### src/rtl/mips_pkg.sv
// Shared MIPS pipeline definitions: ALU op encodings, opcode/funct
// constants and the EX-stage control bundle.
package mips_pkg;

  localparam logic [2:0] ALU_ADD = 3'b000;
  localparam logic [2:0] ALU_SUB = 3'b001;
  localparam logic [2:0] ALU_AND = 3'b010;
  localparam logic [2:0] ALU_OR  = 3'b011;
  localparam logic [2:0] ALU_SLT = 3'b100;
  localparam logic [2:0] ALU_NOP = 3'b111;

  localparam logic [5:0] OP_RTYPE = 6'h00;
  localparam logic [5:0] OP_J     = 6'h02;
  localparam logic [5:0] OP_BEQ   = 6'h04;
  localparam logic [5:0] OP_BNE   = 6'h05;
  localparam logic [5:0] OP_ADDI  = 6'h08;
  localparam logic [5:0] OP_LW    = 6'h23;
  localparam logic [5:0] OP_SW    = 6'h2b;

  localparam logic [5:0] FN_ADD = 6'h20;
  localparam logic [5:0] FN_SUB = 6'h22;
  localparam logic [5:0] FN_AND = 6'h24;
  localparam logic [5:0] FN_OR  = 6'h25;
  localparam logic [5:0] FN_SLT = 6'h2a;

  typedef struct packed {
    logic       regWrite;
    logic       memToReg;
    logic       memRead;
    logic       memWrite;
    logic       ALUsrc;
    logic [2:0] ALUop;
  } ctrl_t;

  // A bubble and the reset value are the same: no side effects, NOP ALU.
  localparam ctrl_t CTRL_BUBBLE = '{
    regWrite: 1'b0,
    memToReg: 1'b0,
    memRead:  1'b0,
    memWrite: 1'b0,
    ALUsrc:   1'b0,
    ALUop:    ALU_NOP
  };

endpackage

### src/rtl/hazard_detect.sv
// Load-use and branch-operand hazard detection for the ID stage.
// Purely combinational; branches resolve in ID so they need operands early.
module hazard_detect
  import mips_pkg::*;
#(
  parameter int REG_W = 5
) (
  input  logic             rtype_i,
  input  logic             sw_i,
  input  logic             beq_i,
  input  logic             bne_i,
  input  logic             j_i,
  input  logic [REG_W-1:0] rs_i,
  input  logic [REG_W-1:0] rt_i,
  input  logic             ex_memRead_i,
  input  logic             ex_regWrite_i,
  input  logic [REG_W-1:0] ex_dest_i,
  input  logic             exmem_memRead_i,
  input  logic [REG_W-1:0] exmem_rd_i,
  output logic             stall_o
);

  logic uses_rt;
  logic is_br;
  logic m_ex;
  logic m_mem;
  logic load_use;
  logic br_ex;
  logic br_mem;

  assign uses_rt = rtype_i | sw_i | beq_i | bne_i;
  assign is_br   = beq_i | bne_i;

  assign m_ex = (ex_dest_i != '0) &&
                ((ex_dest_i == rs_i) ||
                 (uses_rt && (ex_dest_i == rt_i)));

  assign m_mem = (exmem_rd_i != '0) &&
                 ((exmem_rd_i == rs_i) ||
                  (uses_rt && (exmem_rd_i == rt_i)));

  assign load_use = ex_memRead_i & m_ex;
  assign br_ex    = is_br & ex_regWrite_i & m_ex;
  assign br_mem   = is_br & exmem_memRead_i & m_mem;

  // Jumps carry no register operands; the rs field is garbage for them.
  assign stall_o = ~j_i & (load_use | br_ex | br_mem);

endmodule

### src/rtl/id_ex_stage.sv
// ID/EX pipeline register with bubble insertion driven by hazard_detect.
// Also owns the upstream PC / IF-ID hold and a saturating bubble counter.
module id_ex_stage
  import mips_pkg::*;
#(
  parameter int DATA_W = 32,
  parameter int REG_W  = 5,
  parameter int CNT_W  = 16
) (
  input  logic              clk,
  input  logic              rst,
  input  logic              rtype,
  input  logic              lw,
  input  logic              sw,
  input  logic              beq,
  input  logic              bne,
  input  logic              j,
  input  logic              regWrite,
  input  logic              memToReg,
  input  logic              memRead,
  input  logic              memWrite,
  input  logic              ALUsrc,
  input  logic              regDest,
  input  logic [2:0]        ALUop,
  input  logic [DATA_W-1:0] readData1,
  input  logic [DATA_W-1:0] readData2,
  input  logic [DATA_W-1:0] signExtImm,
  input  logic [REG_W-1:0]  rs,
  input  logic [REG_W-1:0]  rt,
  input  logic [REG_W-1:0]  rd,
  input  logic              exmem_memRead,
  input  logic [REG_W-1:0]  exmem_rd,
  output logic              ex_regWrite,
  output logic              ex_memToReg,
  output logic              ex_memRead,
  output logic              ex_memWrite,
  output logic              ex_ALUsrc,
  output logic [2:0]        ex_ALUop,
  output logic [DATA_W-1:0] ex_readData1,
  output logic [DATA_W-1:0] ex_readData2,
  output logic [DATA_W-1:0] ex_imm,
  output logic [REG_W-1:0]  ex_rs,
  output logic [REG_W-1:0]  ex_rt,
  output logic [REG_W-1:0]  ex_dest,
  output logic              pcWrite,
  output logic              ifidWrite,
  output logic              stall,
  output logic [CNT_W-1:0]  stallCount
);

  ctrl_t             ctrl_in;
  ctrl_t             ctrl_d, ctrl_q;
  logic [REG_W-1:0]  dest_d, dest_q;
  logic [CNT_W-1:0]  cnt_d, cnt_q;
  logic [DATA_W-1:0] rd1_q, rd2_q, imm_q;
  logic [REG_W-1:0]  rs_q, rt_q;
  logic              hz;
  logic              unused_lw;

  assign unused_lw = lw;

  assign ctrl_in = '{
    regWrite: regWrite,
    memToReg: memToReg,
    memRead:  memRead,
    memWrite: memWrite,
    ALUsrc:   ALUsrc,
    ALUop:    ALUop
  };

  hazard_detect #(
    .REG_W (REG_W)
  ) u_hazard (
    .rtype_i         (rtype),
    .sw_i            (sw),
    .beq_i           (beq),
    .bne_i           (bne),
    .j_i             (j),
    .rs_i            (rs),
    .rt_i            (rt),
    .ex_memRead_i    (ctrl_q.memRead),
    .ex_regWrite_i   (ctrl_q.regWrite),
    .ex_dest_i       (dest_q),
    .exmem_memRead_i (exmem_memRead),
    .exmem_rd_i      (exmem_rd),
    .stall_o         (hz)
  );

  always_comb begin
    ctrl_d = ctrl_in;
    dest_d = regDest ? rd : rt;
    cnt_d  = cnt_q;
    if (hz) begin
      ctrl_d = CTRL_BUBBLE;
      dest_d = '0;
      if (cnt_q != '1) begin
        cnt_d = cnt_q + CNT_W'(1);
      end
    end
  end

  // Data fields load even on a bubble: harmless, and keeps them defined.
  always_ff @(posedge clk or posedge rst) begin
    if (rst) begin
      ctrl_q <= CTRL_BUBBLE;
      dest_q <= '0;
      cnt_q  <= '0;
      rd1_q  <= '0;
      rd2_q  <= '0;
      imm_q  <= '0;
      rs_q   <= '0;
      rt_q   <= '0;
    end else begin
      ctrl_q <= ctrl_d;
      dest_q <= dest_d;
      cnt_q  <= cnt_d;
      rd1_q  <= readData1;
      rd2_q  <= readData2;
      imm_q  <= signExtImm;
      rs_q   <= rs;
      rt_q   <= rt;
    end
  end

  assign ex_regWrite  = ctrl_q.regWrite;
  assign ex_memToReg  = ctrl_q.memToReg;
  assign ex_memRead   = ctrl_q.memRead;
  assign ex_memWrite  = ctrl_q.memWrite;
  assign ex_ALUsrc    = ctrl_q.ALUsrc;
  assign ex_ALUop     = ctrl_q.ALUop;
  assign ex_readData1 = rd1_q;
  assign ex_readData2 = rd2_q;
  assign ex_imm       = imm_q;
  assign ex_rs        = rs_q;
  assign ex_rt        = rt_q;
  assign ex_dest      = dest_q;
  assign stall        = hz;
  assign pcWrite      = ~hz;
  assign ifidWrite    = ~hz;
  assign stallCount   = cnt_q;

endmodule

### config.mk
export PLATFORM = ihp-sg13g2
export DESIGN_NAME = id_ex_stage
export DESIGN_NICKNAME = d
export VERILOG_FILES = /design/src/rtl/mips_pkg.sv /design/src/rtl/hazard_detect.sv /design/src/rtl/id_ex_stage.sv
export SDC_FILE = /design/constraint.sdc
export NUM_CORES = 1
export LEC_CHECK = 0
export BUFFER_PORTS_ARGS = -buffer_cell sg13g2_buf_2
export CORE_MARGIN = 25
export CORE_UTILIZATION = 48
export DETAILED_ROUTE_END_ITERATION = 8
export PLACE_DENSITY = 0.87
export SYNTH_ARGS = -nofsm -noshare
export SYNTH_HDL_FRONTEND = slang
export SYNTH_HIERARCHICAL = 1
export SYNTH_SLANG_ARGS = --single-unit
### constraint.sdc
create_clock -name clk -period 5.62 [get_ports clk]
set_input_delay 0.281 -clock clk [delete_from_list [all_inputs] [get_ports clk]]
set_output_delay 0.281 -clock clk [all_outputs]
set_load 0.1 [all_outputs]
# After elaboration in Yosys (flattened, before gate mapping)
# Cells that the tools add are included.
# word_totals
ff_bits,135
output_inout_bits,138
# op_classes
addsub,1
n_eq_ne,5
n_mux,3
bitwise_logic,14
n_reduce_logical,9
# ops
operator,count
5-bit equality test,4
16-bit by 1-bit adder with 16-bit output (second input constant),1
16-bit inequality test (second input constant),1
5-bit 2-to-1 mux,2
5-bit nonzero test,2
8-bit 2-to-1 mux,1
1-bit bitwise AND,6
1-bit bitwise OR,6
1-bit logical AND,4
1-bit logical OR,2
1-bit NOT,2
2-bit AND reduction,1

# Depth between registers and ports, before layout
# Gate-level depths: netlist (run 1).
# logic_depth
ltp_word,11
depth_mapped,10
mapped_depth_nobuf,9

# Hierarchy
# The synthesis (run 1) kept the hierarchy.
# by_module_without_submodules
module,instances,cells_each,area_each_um2,seq_area_each_um2
id_ex_stage,1,228,7491.6,6613.5
hazard_detect,1,40,502.6,0.0

# Least setup slack after synthesis (run 1)
# No wires, ideal clock.
# synth_path
path_kind,reg-to-output
from,"register dest_q[2], in the netlist ex_dest[2]"
to,output port pcWrite
t_arrival_ns,2.421
t_required_ns,5.339
slack_ns,2.918
path_stages_with_launch,10
path_buffers,3
path_cell_list,dfrbpq_1 > xor2_1 > nor4_2 > a22oi_1 > nor4_1 > or2_1 > buf_8 > buf_1 > inv_1 > buf_1
# synth_between
elab_chain_len,9
word_cells_on_any_way,12
# synth_rtl
element,line,rtl
start: declaration,id_ex_stage.sv:53,"logic [REG_W-1:0] dest_d, dest_q;"
start signal: assignment,id_ex_stage.sv:115,dest_q <= dest_d;
5-bit equality test,hazard_detect.sv:36,(uses_rt && (ex_dest_i == rt_i)));
1-bit logical AND,hazard_detect.sv:36,
1-bit logical OR,hazard_detect.sv:35,((ex_dest_i == rs_i) ||
1-bit logical AND (*),hazard_detect.sv:34,assign m_ex = (ex_dest_i != '0) &&
"1-bit bitwise AND, on equally long branches","hazard_detect.sv:42, hazard_detect.sv:43",
1-bit bitwise OR (*) (2 in series),hazard_detect.sv:47,assign stall_o = ~j_i & (load_use | br_ex | br_mem);
1-bit bitwise AND (*),hazard_detect.sv:47,
via stall,id_ex_stage.sv:47,"output logic stall,"
1-bit NOT (*),--,
end: declaration,id_ex_stage.sv:45,"output logic pcWrite,"
# Mark *: on every way through the listed nets, which the timed path passes. The rest lies on a longest branch.

# Worst setup path in the final report (run 1)
# layout_path
from,input port rt[0]
to,output port ifidWrite
# layout_between
elab_chain_len,9
word_cells_on_any_way,15
# layout_rtl
element,line,rtl
start: declaration,id_ex_stage.sv:29,"input logic [REG_W-1:0] rt,"
5-bit equality test,hazard_detect.sv:36,
1-bit logical AND,hazard_detect.sv:36,
1-bit logical OR,hazard_detect.sv:35,
1-bit logical AND,hazard_detect.sv:34,
"1-bit bitwise AND, on equally long branches","hazard_detect.sv:42, hazard_detect.sv:43",
1-bit bitwise OR,hazard_detect.sv:47,
1-bit bitwise OR (*),hazard_detect.sv:47,
1-bit bitwise AND (*),hazard_detect.sv:47,
1-bit NOT (*),id_ex_stage.sv:139,assign ifidWrite = ~hz;
end: declaration,id_ex_stage.sv:46,"output logic ifidWrite,"
# Every way passes the cells marked *; elsewhere a longest branch is shown, timed or not.

==> reports/qor_table.md, run 1 <==
| Metric | Value | Unit |
|---|---|---|
| Area added between synthesis and finish | 66.61 | % |
| Number of cells on the critical path | 10 | - |
| Proportion of power drawn by combinational gates | 16.0 | % |
| Setup repair after global routing missed its margin | no | - |
| Final worst path period share | 40.78 | % |
| Maximum VDD drop | 1.812 | mV |
| Max-slew headroom at the worst pin | 86.18 | % |
| Total length of routed wires | 29.60 | mm |
| Clock transition at path regs | 0.04 | ns |
| CTS tree | built | - |
| Number of unique standard cell types used by synthesis | 25 | - |
| Initial antenna violation count | 0 | - |
| Num rows | 33 | - |
| Number of search-and-repair iterations in the first detailed-routing pass | 4 | - |
| Number of tap cells added at floorplan | 0 | - |
| Largest fanout of any net on the critical path | 8 | - |
| Boundary Pins | 272 | - |
| Most repeated library cell on the critical path | buf_2 | - |
| Final layout net count | 857 | - |
| Sequential fraction of the synthesis area | 82.73 | % |
| Crit end category | output pin | - |
| CTS sink cnt | 135 | - |
| Worst path max stage delay | 0.36 | ns |
| Worst EP arrival | 2.01 | ns |
| Total internal power | 1871 | µW |
| Vertical die dimension | 179.1 | µm |
| Overflow left after global routing | 0 | - |
| Number of CTS-inserted buffers | 49 | - |
| ANT nets after route | 0 | - |
| Largest net degree at the start of global routing | 17 | - |
| Master of the slowest instance on the critical path | dlygate4sd3_1 | - |
| Total routing usage reported by global routing | 12.11 | % |
| Area of the die | 32060 | µm² |
| Reg2Reg Depth | 9 | - |
| Synth cell count leaders | dfrbpq_1 (135), xor2_1 (17), a21oi_1 (15) | - |
| Die width | 179.1 | µm |
| Most common cell in the synthesized netlist | dfrbpq_1 | - |
| Fraction of synthesized cell area taken by the top area cell type | 82.73 | % |
| Element type at the critical path start | input port | - |
| Number of global-route vias before repair | 4268 | - |
| Post-synthesis sequential element count | 135 | - |
| Sum of buffers and inverters on the critical path | 5 | - |
| Final-layout setup total negative slack | 0 | ns |
| Hold Path Class | input port to flip-flop | - |
| Biggest area contributors in the synthesized netlist | dfrbpq_1 (83%), xor2_1 (3.1%), a21oi_1 (1.7%), xnor2_1 (1.5%), nor2_1 (1.1%) | - |
| Clock latency on the worst-skew pair | 0.42 | ns |
| Static leakage power | 0.3148 | µW |
| Routability cong. | 0.6509 | - |
| DRC violation count after routing | 0 | - |
| Total number of vias | 4257 | - |
| Actual slew at the worst max-slew pin | 0.3465 | ns |
| Power Density | 186.9 | nW/µm² |
| Initial standard-cell utilization of the core | 50.01 | % |
| Pins over their slew limit | 0 | - |
| Switching power total | 618.6 | µW |
| Proportion of layout cells with a drive suffix above 1 | 44.37 | % |
| Netlist area before placement | 7994 | µm² |
| Worst setup path category | input port to output pin | - |
| Run status | finished, violations left | - |
| Average footprint of a synthesized cell | 29.83 | µm² |
| Hold buffers post-CTS | 107 | - |
| Half-perimeter wire length after detailed placement | 18.14 | mm |
| CTS Root Cell | buf_4 | - |
| Postcts setup bufs | 0 | - |
| Post-Synthesis Cells | 268 | - |
| Vias per cell | 5.848 | - |
| Antenna cell count | 0 | - |
| Number of cells upsized or downsized after cts | 0 | - |
| Number of endpoints failing setup at the final stage | 0 | - |
| Final worst clock skew | 0.009095 | ns |
| Switching share of power | 24.85 | % |
| Level count of the clock H-tree | 5 | - |
| Tot Pwr | 2489 | µW |
| Yosys warning count | 4 | - |
| Library cell with the largest summed area after synthesis | dfrbpq_1 | - |
| Cell depth of the worst min-delay path | 2 | - |
| Number of buffers added on ports | 270 | - |
| Final Critical Period | 2.292 | ns |
| Final hold violation count | 0 | - |
| Post-Syn Nets | 402 | - |
| Cell Chain, Critical Path | dlygate4sd3_1 > buf_2 > xor2_1 > nor3_1 > nand3_1 > a221oi_1 > or2_1 > buf_1 > inv_1 > buf_2 | - |
| Total of max-cap violations | 0 | - |
| Required time at the endpoint of the critical path | 5.34 | ns |
| Part of the total power dissipated in the clock network | 29.5 | % |
| Max clock buf depth | 3 | - |
| Category of cells accounting for the largest share of critical-path delay | buffers and inverters | - |
| Area of the core | 15990 | µm² |
| Seq pwr share | 54.4 | % |
| Avg WL per Cell | 40.66 | µm |
| Highest attainable clock frequency | 0.4363 | GHz |
| DRT iter0 DRCs | 360 | - |
| Global-route wire length before repair | 40.09 | mm |
| Top_reg_cell synth | dfrbpq_1 | - |
| Failing checks | fanout limit | - |
| Number of max-fanout violations in the final report | 1 | - |
[flip-flops by register name (all words and copies together), names as in the netlist]
name          cells
ex_imm           32
ex_readData1     32
ex_readData2     32
stallCount       16
ex_dest           5
ex_rs             5
ex_rt             5
ex_ALUop          3
ex_ALUsrc         1
ex_memRead        1
ex_memToReg       1
ex_memWrite       1
ex_regWrite       1
[final cells by class]
| type | count | area (µm²) |
|---|---|---|
| inverters | 13 | 70.76 |
| clock buffers | 49 | 856.4 |
| clock inverters | 7 | 38.10 |
| fillers | 487 | 2667 |
| repair buffers | 408 | 4476 |
| flip-flops and latches | 135 | 6613 |
| multi-input cells | 116 | 1265 |
[final timing paths]
| path | startpoint | to | slack, ns |
|---|---|---|---|
| max in group asynchronous | rst | stallCount[7]$_DFFE_PP0P_ | 4.15 |
| min in group asynchronous | rst | ex_readData2[1]$_DFF_PP0_ | 0.17 |
| worst max-delay path | rt[0] | ifidWrite | 3.33 |
| worst min-delay path | memToReg | ex_memToReg$_DFF_PP0_ | 0.02 |
| worst min register to register | stallCount[12]$_DFFE_PP0P_ | stallCount[12]$_DFFE_PP0P_ | 0.31 |
| worst max register to register | ex_dest[2]$_DFF_PP0_ | stallCount[11]$_DFFE_PP0P_ | 3.60 |
[stage by stage]
step / hold slack, ns / instance area (µm²) / util (%) / setup WS (ns) / std cells
floorplan: 0.3132 / 7994 / - / 2.825 / 268
global placement: 0.2963 / 10580 / 66.18 / 3.528 / 559
detailed placement: 0.3000 / 10580 / 66.18 / 3.503 / 559
CTS: 0.001464 / 13220 / 82.70 / 3.392 / 722
global route: 0.003947 / 13320 / 83.32 / 3.231 / 728
finish: 0.01794 / 13320 / 83.32 / 3.328 / 728
[kinds of logic (layout without fill, tap and decap cells)]
logic type / after synthesis / after routing / share of synthesized area (%)
muxes: 1 / 1 / 0.2270
xor gates and xnor gates: 25 / 25 / 4.539
AOI/OAI and AO/OA: 20 / 20 / 2.382
and+or+nand+nor: 70 / 70 / 8.670
buffers and inverters: 17 / 477 / 1.453
DFF: 135 / 135 / 82.73
[per-layer routing]
layer   GRT usage [%]  share of wire [%]  routed length (µm)
Metal2          33.55                 56               16720
Metal3          15.63                 37               11090
Metal4          1.558                6.0                1769
Metal5              0              0.068                  20
[power groups by stage]
stage                     clock [µW]  sequential [µW]  combinational, µW
final                            735             1360                399
after global routing             779             1360                412
after CTS                        706             1350                390
after detailed placement           0             1360                341
after global placement             0             1360                337
after floorplan                    0             1570               44.5
[cells in the final DEF (no fill, tap or decap), types with 3 or more instances in the layout]
cell type,synthesis,final
a21oi_1,15,15
and3_1,3,3
and4_1,3,3
buf_1,3,25
buf_2,0,270
buf_4,0,33
buf_8,1,16
dfrbpq_1,135,135
dlygate4sd3_1,0,113
inv_1,13,20
nand2_1,9,9
nand2b_1,5,5
nand3_1,7,7
nand4_1,4,4
nor2_1,12,12
nor2b_1,7,7
nor3_1,5,5
nor4_1,5,5
nor4_2,3,3
or2_1,4,4
xnor2_1,8,8
xor2_1,17,17
No activity file was read; power rests on OpenSTA's default activity.
==> inputs of run 2 (changes only) <==
--- a/config.mk
+++ b/config.mk
@@ -7,9 +7,9 @@
 export LEC_CHECK = 0
 export BUFFER_PORTS_ARGS = -buffer_cell sg13g2_buf_2
 export CORE_MARGIN = 25
-export CORE_UTILIZATION = 48
+export CORE_UTILIZATION = 44
 export DETAILED_ROUTE_END_ITERATION = 8
-export PLACE_DENSITY = 0.87
+export PLACE_DENSITY = 0.81
 export SYNTH_ARGS = -nofsm -noshare
 export SYNTH_HDL_FRONTEND = slang
 export SYNTH_HIERARCHICAL = 1
==> constraint.sdc (replaced) <==
create_clock -name clk -period 2.3 [get_ports clk]
set_input_delay 0.115 -clock clk [delete_from_list [all_inputs] [get_ports clk]]
set_output_delay 0.115 -clock clk [all_outputs]
set_load 0.1 [all_outputs]
==> run 2 against run 1 <==
Compared with the run above: the run still ends with fanout limit unresolved; clock-buffer cell count unchanged; combinational power up 140%; power up 140%; first-iteration DRC count down 19%; worst hold slack better by 0.012 ns; critical path depth down 2; final area up 1.1%; highest routed layer is now Metal4.
==> reports/qor_table.md, run 2 (synthesized netlist as in run 1, its figures left out) <==
| Metric | Value | Unit | Delta |
|---|---|---|---|
| Number of CTS-inserted buffers | 49 | - | unchanged |
| Final hold violation count | 0 | - | unchanged |
| Overflow left after global routing | 0 | - | unchanged |
| Level count of the clock H-tree | 5 | - | unchanged |
| Half-perimeter wire length after detailed placement | 18.00 | mm | -0.77% |
| Largest fanout of any net on the critical path | 8 | - | unchanged |
| Sum of buffers and inverters on the critical path | 3 | - | -2 |
| Vertical die dimension | 184.8 | µm | +3.2% |
| Pre-CTS setup slack | 0.4108 | ns | -3.092 ns |
| Avg WL per Cell | 36.78 | µm | -9.5% |
| Element type at the critical path start | flip-flop | - |  |
| Routability cong. | 0.6242 | - | -4.1% |
| Clock transition at path regs | 0.04 | ns | about the same |
| Number of cells upsized or downsized after cts | 0 | - | unchanged |
| Area of the die | 34150 | µm² | +6.5% |
| Failing checks | fanout limit | - |  |
| Final layout net count | 866 | - | +1.1% |
| Num rows | 35 | - | +6.1% |
| Category of cells accounting for the largest share of critical-path delay | simple AND/OR/NAND/NOR gates | - |  |
| Required time at the endpoint of the critical path | 2.18 | ns | -3.16 ns |
| Maximum VDD drop | 7.609 | mV | +320% |
| Highest attainable clock frequency | 0.5124 | GHz |  |
| CTS tree | built | - |  |
| Largest net degree at the start of global routing | 17 | - | unchanged |
| DRT iter0 DRCs | 290 | - | -19% |
| Final worst clock skew | 0.01232 | ns | +0.003221 ns |
| Clock latency on the worst-skew pair | 0.43 | ns | about the same |
| Max clock buf depth | 3 | - | unchanged |
| Final worst path period share | 84.85 | % |  |
| Worst path max stage delay | 0.22 | ns | -0.14 ns |
| Area added between synthesis and finish | 68.38 | % |  |
| Final worst setup slack | 0.3485 | ns | -2.979 ns |
| Total of max-cap violations | 0 | - | unchanged |
| Leading cell type in the layout, fill and taps excluded | buf_2 | - |  |
| Total length of routed wires | 27.10 | mm | -8.4% |
| DRC violation count after routing | 0 | - | unchanged |
| CTS Root Cell | buf_4 | - |  |
| Initial standard-cell utilization of the core | 45.12 | % | -4.9 points |
| Final Critical Period | 1.952 | ns |  |
| Number of buffers added on ports | 270 | - | unchanged |
| Number of global-route vias before repair | 4124 | - | -3.4% |
| Static leakage power | 0.4136 | µW | +31% |
| Pins over their slew limit | 0 | - | unchanged |
| Area of the core | 17720 | µm² | +11% |
| Antenna cell count | 0 | - | unchanged |
| Total routing usage reported by global routing | 10.52 | % | -1.6 points |
| Number of max-fanout violations in the final report | 1 | - | unchanged |
| Tightest hold margin | 0.02952 | ns | +0.01159 ns |
| Metal3 layer wire length in the routed design | 10.00 | mm | -9.8% |
| Worst EP arrival | 1.84 | ns | -0.17 ns |
| Run status | finished, violations left | - |  |
| Total number of vias | 3964 | - | -6.9% |
| Worst setup path category | flip-flop to output pin | - |  |
| Actual slew at the worst max-slew pin | 0.3292 | ns | -0.01721 ns |
| Boundary Pins | 272 | - | unchanged |
| ANT nets after route | 0 | - | unchanged |
| Master of the slowest instance on the critical path | dfrbpq_1 | - |  |
| Setup repair after global routing missed its margin | no | - |  |
| Initial antenna violation count | 0 | - | unchanged |
| Max-slew headroom at the worst pin | 86.87 | % | +0.69 points |
| CTS sink cnt | 135 | - | unchanged |
| Area post-placement | 10590 | µm² | +0.10% |
| Highest routing layer actually used | Metal4 | - |  |
| Number of tap cells added at floorplan | 0 | - | unchanged |
| DR WL Metal4 | 718 | µm | -59% |
| Routed Metal2 length | 16.38 | mm | -2.0% |
| Highest-count cells in the layout ignoring fill and taps | buf_2 (270), dfrbpq_1 (135), dlygate4sd3_1 (121) | - |  |
| Final-layout setup total negative slack | 0 | ns | unchanged |
| Hold Path Class | input port to flip-flop | - |  |
| Number of endpoints failing setup at the final stage | 0 | - | unchanged |
| Vias per cell | 5.379 | - | -8.0% |
| Cell Chain, Critical Path | xor2_1 > nor4_2 > a22oi_1 > nor4_1 > or2_2 > buf_1 > inv_1 > buf_2 | - |  |
| Number of search-and-repair iterations in the first detailed-routing pass | 4 | - | unchanged |
| Fill cells | 632 | - | +30% |
| Power Density | 449.0 | nW/µm² | +140% |
| Proportion of layout cells with a drive suffix above 1 | 44.10 | % | -0.27 points |
| Global-route wire length before repair | 37.56 | mm | -6.3% |
| Die width | 184.8 | µm | +3.2% |
| Crit end category | output pin | - |  |
| Final design area excluding fillers | 13460 | µm² | +1.1% |
## run 2: changes by cell type in the layout (fill, tap and decap cells not counted)
cell,previous run,this run
dlygate4sd3_1,113,121
buf_1,25,26
or2_2,0,1
or2_1,4,3
inv_1,20,19
inv_2,0,1
## run 2: worst paths after layout
path / depth (start not counted) / start / slack (ns) / end
worst max-delay path: 8 / ex_dest[2]$_DFF_PP0_ / 0.35 / pcWrite
worst min-delay path: 4 / regDest / 0.03 / ex_dest[4]$_DFF_PP0_
worst max register to register: 9 / ex_dest[2]$_DFF_PP0_ / 0.36 / stallCount[11]$_DFFE_PP0P_
worst min register to register: 2 / stallCount[6]$_DFFE_PP0P_ / 0.32 / stallCount[6]$_DFFE_PP0P_
max in group asynchronous: 5 / rst / 1.57 / ex_readData2[8]$_DFF_PP0_
min in group asynchronous: 3 / rst / 0.10 / ex_readData1[25]$_DFF_PP0_
## run 2: tightest hold or removal path, stage by stage
cell     delay (ns)
buf_2          0.07
buf_1          0.13
nand2_1        0.05
a21oi_1        0.05
## run 2: layer usage
| layer | vias to the layer above | track usage, % |
|---|---|---|
| Metal1 | 1942 | - |
| Metal5 | - | 0 |
| Metal4 | 0 | 0.3180 |
| Metal2 | 1935 | 29.94 |
| Metal3 | 87 | 13.75 |
## run 2: per-stage QoR
stage,power (µW),utilization (%),std cells
final,6044,75.98,737
after global routing,6216,75.98,737
after CTS,5990,75.98,737
after detailed placement,4165,59.77,560
after global placement,4151,59.77,560
after floorplan,3927,-,268
## run 2: where the power goes
part / total (µW) / switching (µW) / internal [µW]
Combinational: 973 / 684 / 289
Clock: 1760 / 720 / 1040
Sequential: 3310 / 61.6 / 3250
Total: 6040 / 1470 / 4580
## run 2: what timing repair did
item                                   CTS  global route
hold buffers                           121             0
setup buffers                            0             0
endpoints found under the hold margin  119             0
## run 2: cell type report
type	instances	area [µm²]	share of cell area, %
multi-input combinational	116	1266	9.408
clock buffer	49	856.4	6.362
timing repair buffer	417	4614	34.28
sequential	135	6613	49.13
clock inverter	7	38.10	0.2831
inverter	13	72.58	0.5392
==> inputs of run 3 (changes only) <==
--- a/config.mk
+++ b/config.mk
@@ -7,9 +7,9 @@
 export LEC_CHECK = 0
 export BUFFER_PORTS_ARGS = -buffer_cell sg13g2_buf_2
 export CORE_MARGIN = 25
-export CORE_UTILIZATION = 44
+export CORE_UTILIZATION = 40
 export DETAILED_ROUTE_END_ITERATION = 8
-export PLACE_DENSITY = 0.81
+export PLACE_DENSITY = 0.77
 export SYNTH_ARGS = -nofsm -noshare
 export SYNTH_HDL_FRONTEND = slang
 export SYNTH_HIERARCHICAL = 1
==> constraint.sdc (replaced) <==
create_clock -name clk -period 1.6 [get_ports clk]
set_input_delay 0.08 -clock clk [delete_from_list [all_inputs] [get_ports clk]]
set_output_delay 0.08 -clock clk [all_outputs]
set_load 0.1 [all_outputs]
==> run 3 against run 2 <==
Compared with the run above: the flow finishes with violations (fanout limit, setup timing); routed wire length increased by 0.67%; global-route usage fell by 0.64 points; setup slack lost 0.43 ns; via count increased by 2.0%; cell count grew 3.8%; combinational power increased by 47%; flip-flop and latch count stayed put; clock-buffer cell count did not move; utilization shrank 2.4 points; clock skew is 0.0072 ns lower; non-clock buffer count grew 28; largest power group unchanged.
==> reports/qor_table.md, run 3 (synthesized netlist as in run 1, its figures left out) <==
| Metric | Value | Unit | Delta |
|---|---|---|---|
| Run status | finished, violations left | - |  |
| Failing checks | fanout limit, setup timing | - |  |
| Pins over their slew limit | 0 | - | unchanged |
| Vias per cell | 5.284 | - | -1.8% |
| Number of max-fanout violations in the final report | 1 | - | unchanged |
| Hold Path Class | input port to flip-flop | - |  |
| Maximum VDD drop | 24.12 | mV | +220% |
| Initial standard-cell utilization of the core | 40.64 | % | -4.5 points |
| Total length of routed wires | 27.29 | mm | +0.67% |
| Routed Metal2 length | 16.06 | mm | -2.0% |
| Setup repair after global routing missed its margin | yes | - |  |
| Number of global-route vias before repair | 4330 | - | +5.0% |
| Total routing usage reported by global routing | 9.881 | % | -0.64 points |
| Largest net degree at the start of global routing | 17 | - | unchanged |
| Clock latency on the worst-skew pair | 0.36 | ns | -0.07 ns |
| Final layout net count | 894 | - | +3.2% |
| Final hold violation count | 0 | - | unchanged |
| DRT iter0 DRCs | 252 | - | -13% |
| Worst setup path category | flip-flop to output pin | - |  |
| Proportion of layout cells with a drive suffix above 1 | 45.36 | % | +1.3 points |
| Number of tap cells added at floorplan | 0 | - | unchanged |
| Metal3 layer wire length in the routed design | 10.56 | mm | +5.6% |
| Boundary Pins | 272 | - | unchanged |
| Seq pwr share | 45.6 | % | -9.1 points |
| Max-slew headroom at the worst pin | 84.21 | % | -2.7 points |
| Actual slew at the worst max-slew pin | 0.3959 | ns | +0.06669 ns |
| Leading cell type in the layout, fill and taps excluded | buf_2 | - |  |
| CTS sink cnt | 135 | - | unchanged |
| Half-perimeter wire length after detailed placement | 18.41 | mm | +2.3% |
| Final worst path period share | 105.2 | % |  |
| Routability cong. | 0.6307 | - | +1.0% |
| Overflow left after global routing | 0 | - | unchanged |
| Antenna cell count | 0 | - | unchanged |
| Part of the total power dissipated in the clock network | 40.7 | % | +12 points |
| Highest attainable clock frequency | 0.5942 | GHz |  |
| Max clock buf depth | 3 | - | unchanged |
| Static leakage power | 0.4981 | µW | +20% |
| Required time at the endpoint of the critical path | 1.52 | ns | -0.66 ns |
| Level count of the clock H-tree | 5 | - | unchanged |
| Largest fanout of any net on the critical path | 8 | - | unchanged |
| Initial antenna violation count | 0 | - | unchanged |
| DR WL Metal4 | 670 | µm | -6.7% |
| Number of standard cells in the final layout excluding fillers | 765 | - | +3.8% |
| Number of endpoints failing setup at the final stage | 12 | - | +12 |
| Final worst clock skew | 0.005159 | ns | -0.007157 ns |
| Crit end category | output pin | - |  |
| Switching power total | 2353 | µW | +61% |
| Vertical die dimension | 191.4 | µm | +3.6% |
| Clock transition at path regs | 0.03 | ns | about the same |
| Area of the core | 19670 | µm² | +11% |
| Die width | 191.4 | µm | +3.6% |
| Num rows | 37 | - | +5.7% |
| Number of search-and-repair iterations in the first detailed-routing pass | 4 | - | unchanged |
| Tightest hold margin | 0.004881 | ns | -0.02464 ns |
| Number of CTS-inserted buffers | 49 | - | unchanged |
| ANT nets after route | 0 | - | unchanged |
| Area of the die | 36620 | µm² | +7.2% |
| Final worst setup slack | -0.08281 | ns | -0.4313 ns |
| Tot Pwr | 10450 | µW | +73% |
| Switching share of power | 22.52 | % | -1.7 points |
| CTS tree | built | - |  |
| Avg WL per Cell | 35.67 | µm | -3.0% |
| Final Critical Period | 1.683 | ns |  |
| Total number of vias | 4042 | - | +2.0% |
| Element type at the critical path start | flip-flop | - |  |
| Power Density | 721.6 | nW/µm² | +61% |
| Global-route wire length before repair | 38.62 | mm | +2.8% |
| Highest-count cells in the layout ignoring fill and taps | buf_2 (277), dfrbpq_1 (133), dlygate4sd3_1 (122) | - |  |
| DRC violation count after routing | 0 | - | unchanged |
| Total internal power | 8093 | µW | +77% |
| Worst EP arrival | 1.60 | ns | -0.24 ns |
| Proportion of power drawn by combinational gates | 13.7 | % | -2.4 points |
| CTS Root Cell | buf_8 | - |  |
| Placed cells | 584 | - | +4.3% |
| Number of buffers added on ports | 270 | - | unchanged |
| Total of max-cap violations | 0 | - | unchanged |
| Area added between synthesis and finish | 81.07 | % |  |
[run 3: changes by cell type in the layout (fill, tap and decap cells not counted), moves of 2 or more]
cell / delta
nor2_1: -2
buf_16: +16
dfrbpq_2: +2
buf_2: +7
buf_1: +14
nor2_2: +2
buf_8: +23
dfrbpq_1: -2
buf_4: -33
[run 3: path summary, 6_finish.rpt]
path,from,endpoint,slack (ns),depth (start not counted)
worst max-delay path,ex_dest[2]$_DFF_PP0_,pcWrite,-0.08,10
worst min-delay path,rt[4],ex_dest[4]$_DFF_PP0_,0.005,4
worst max register to register,ex_dest[2]$_DFF_PP0_,stallCount[12]$_DFFE_PP0P_,-0.06,11
worst min register to register,stallCount[10]$_DFFE_PP0P_,stallCount[10]$_DFFE_PP0P_,0.32,1
max in group asynchronous,rst,ex_readData1[16]$_DFF_PP0_,1.01,5
min in group asynchronous,rst,ex_readData2[28]$_DFF_PP0_,0.15,3
[run 3: final cells by class]
type | count | area [µm²]
multi-input cells | 116 | 1301
fillers | 737 | 5195
inverters | 13 | 78.02
clock inverters | 7 | 38.10
repair buffers | 445 | 4937
clock buffers | 49 | 1504
flip-flops and latches | 135 | 6617
[run 3: critical path, stage by stage (launching register included)]
cell and delay [ns]:
dfrbpq_2 0.19, xor2_1 0.12, nor4_2 0.16, a22oi_1 0.13, nor4_2 0.14, or2_2 0.13, buf_1 0.09, buf_8 0.08
buf_8 0.08, inv_4 0.03, buf_8 0.10
[run 3: routing by layer]
metal   vias up  global-route usage, %  share of wire [%]
Metal4        0                 0.4160                2.5
Metal5        -                      0                  0
Metal2     1961                  27.20                 59
Metal1     1999                      -                  -
Metal3       82                  13.53                 39
[run 3: timing repair]
item / in CTS / in global routing
setup buffers: 2 / 1
pin swaps: 4 / 6
resized for setup: 15 / 11
setup endpoints to repair: 13 / 18
hold buffers: 123 / 0
hold endpoints to repair: 119 / 0
[run 3: per-stage QoR]
stage | utilization [%] | worst slack [ns] | TNS (ns) | instance area (µm²)
floorplan | - | -0.6756 | -9.396 | 8011
global placement | 54.81 | -0.006992 | -0.007866 | 10780
detailed placement | 54.81 | -0.06066 | -0.2688 | 10780
CTS | 73.41 | -0.04686 | -0.3085 | 14440
global route | 73.59 | -0.2125 | -2.280 | 14480
finish | 73.59 | -0.08281 | -0.6043 | 14480
[run 3: power groups by stage]
stage / clock network, µW / logic, µW / registers (µW)
2_1_floorplan: 0 / 158 / 5490
3_3_place_gp: 0 / 1210 / 4780
3_5_place_dp: 0 / 1220 / 4790
4_1_cts: 4230 / 1420 / 4760
5_1_grt: 4450 / 1480 / 4780
6_report: 4250 / 1430 / 4770
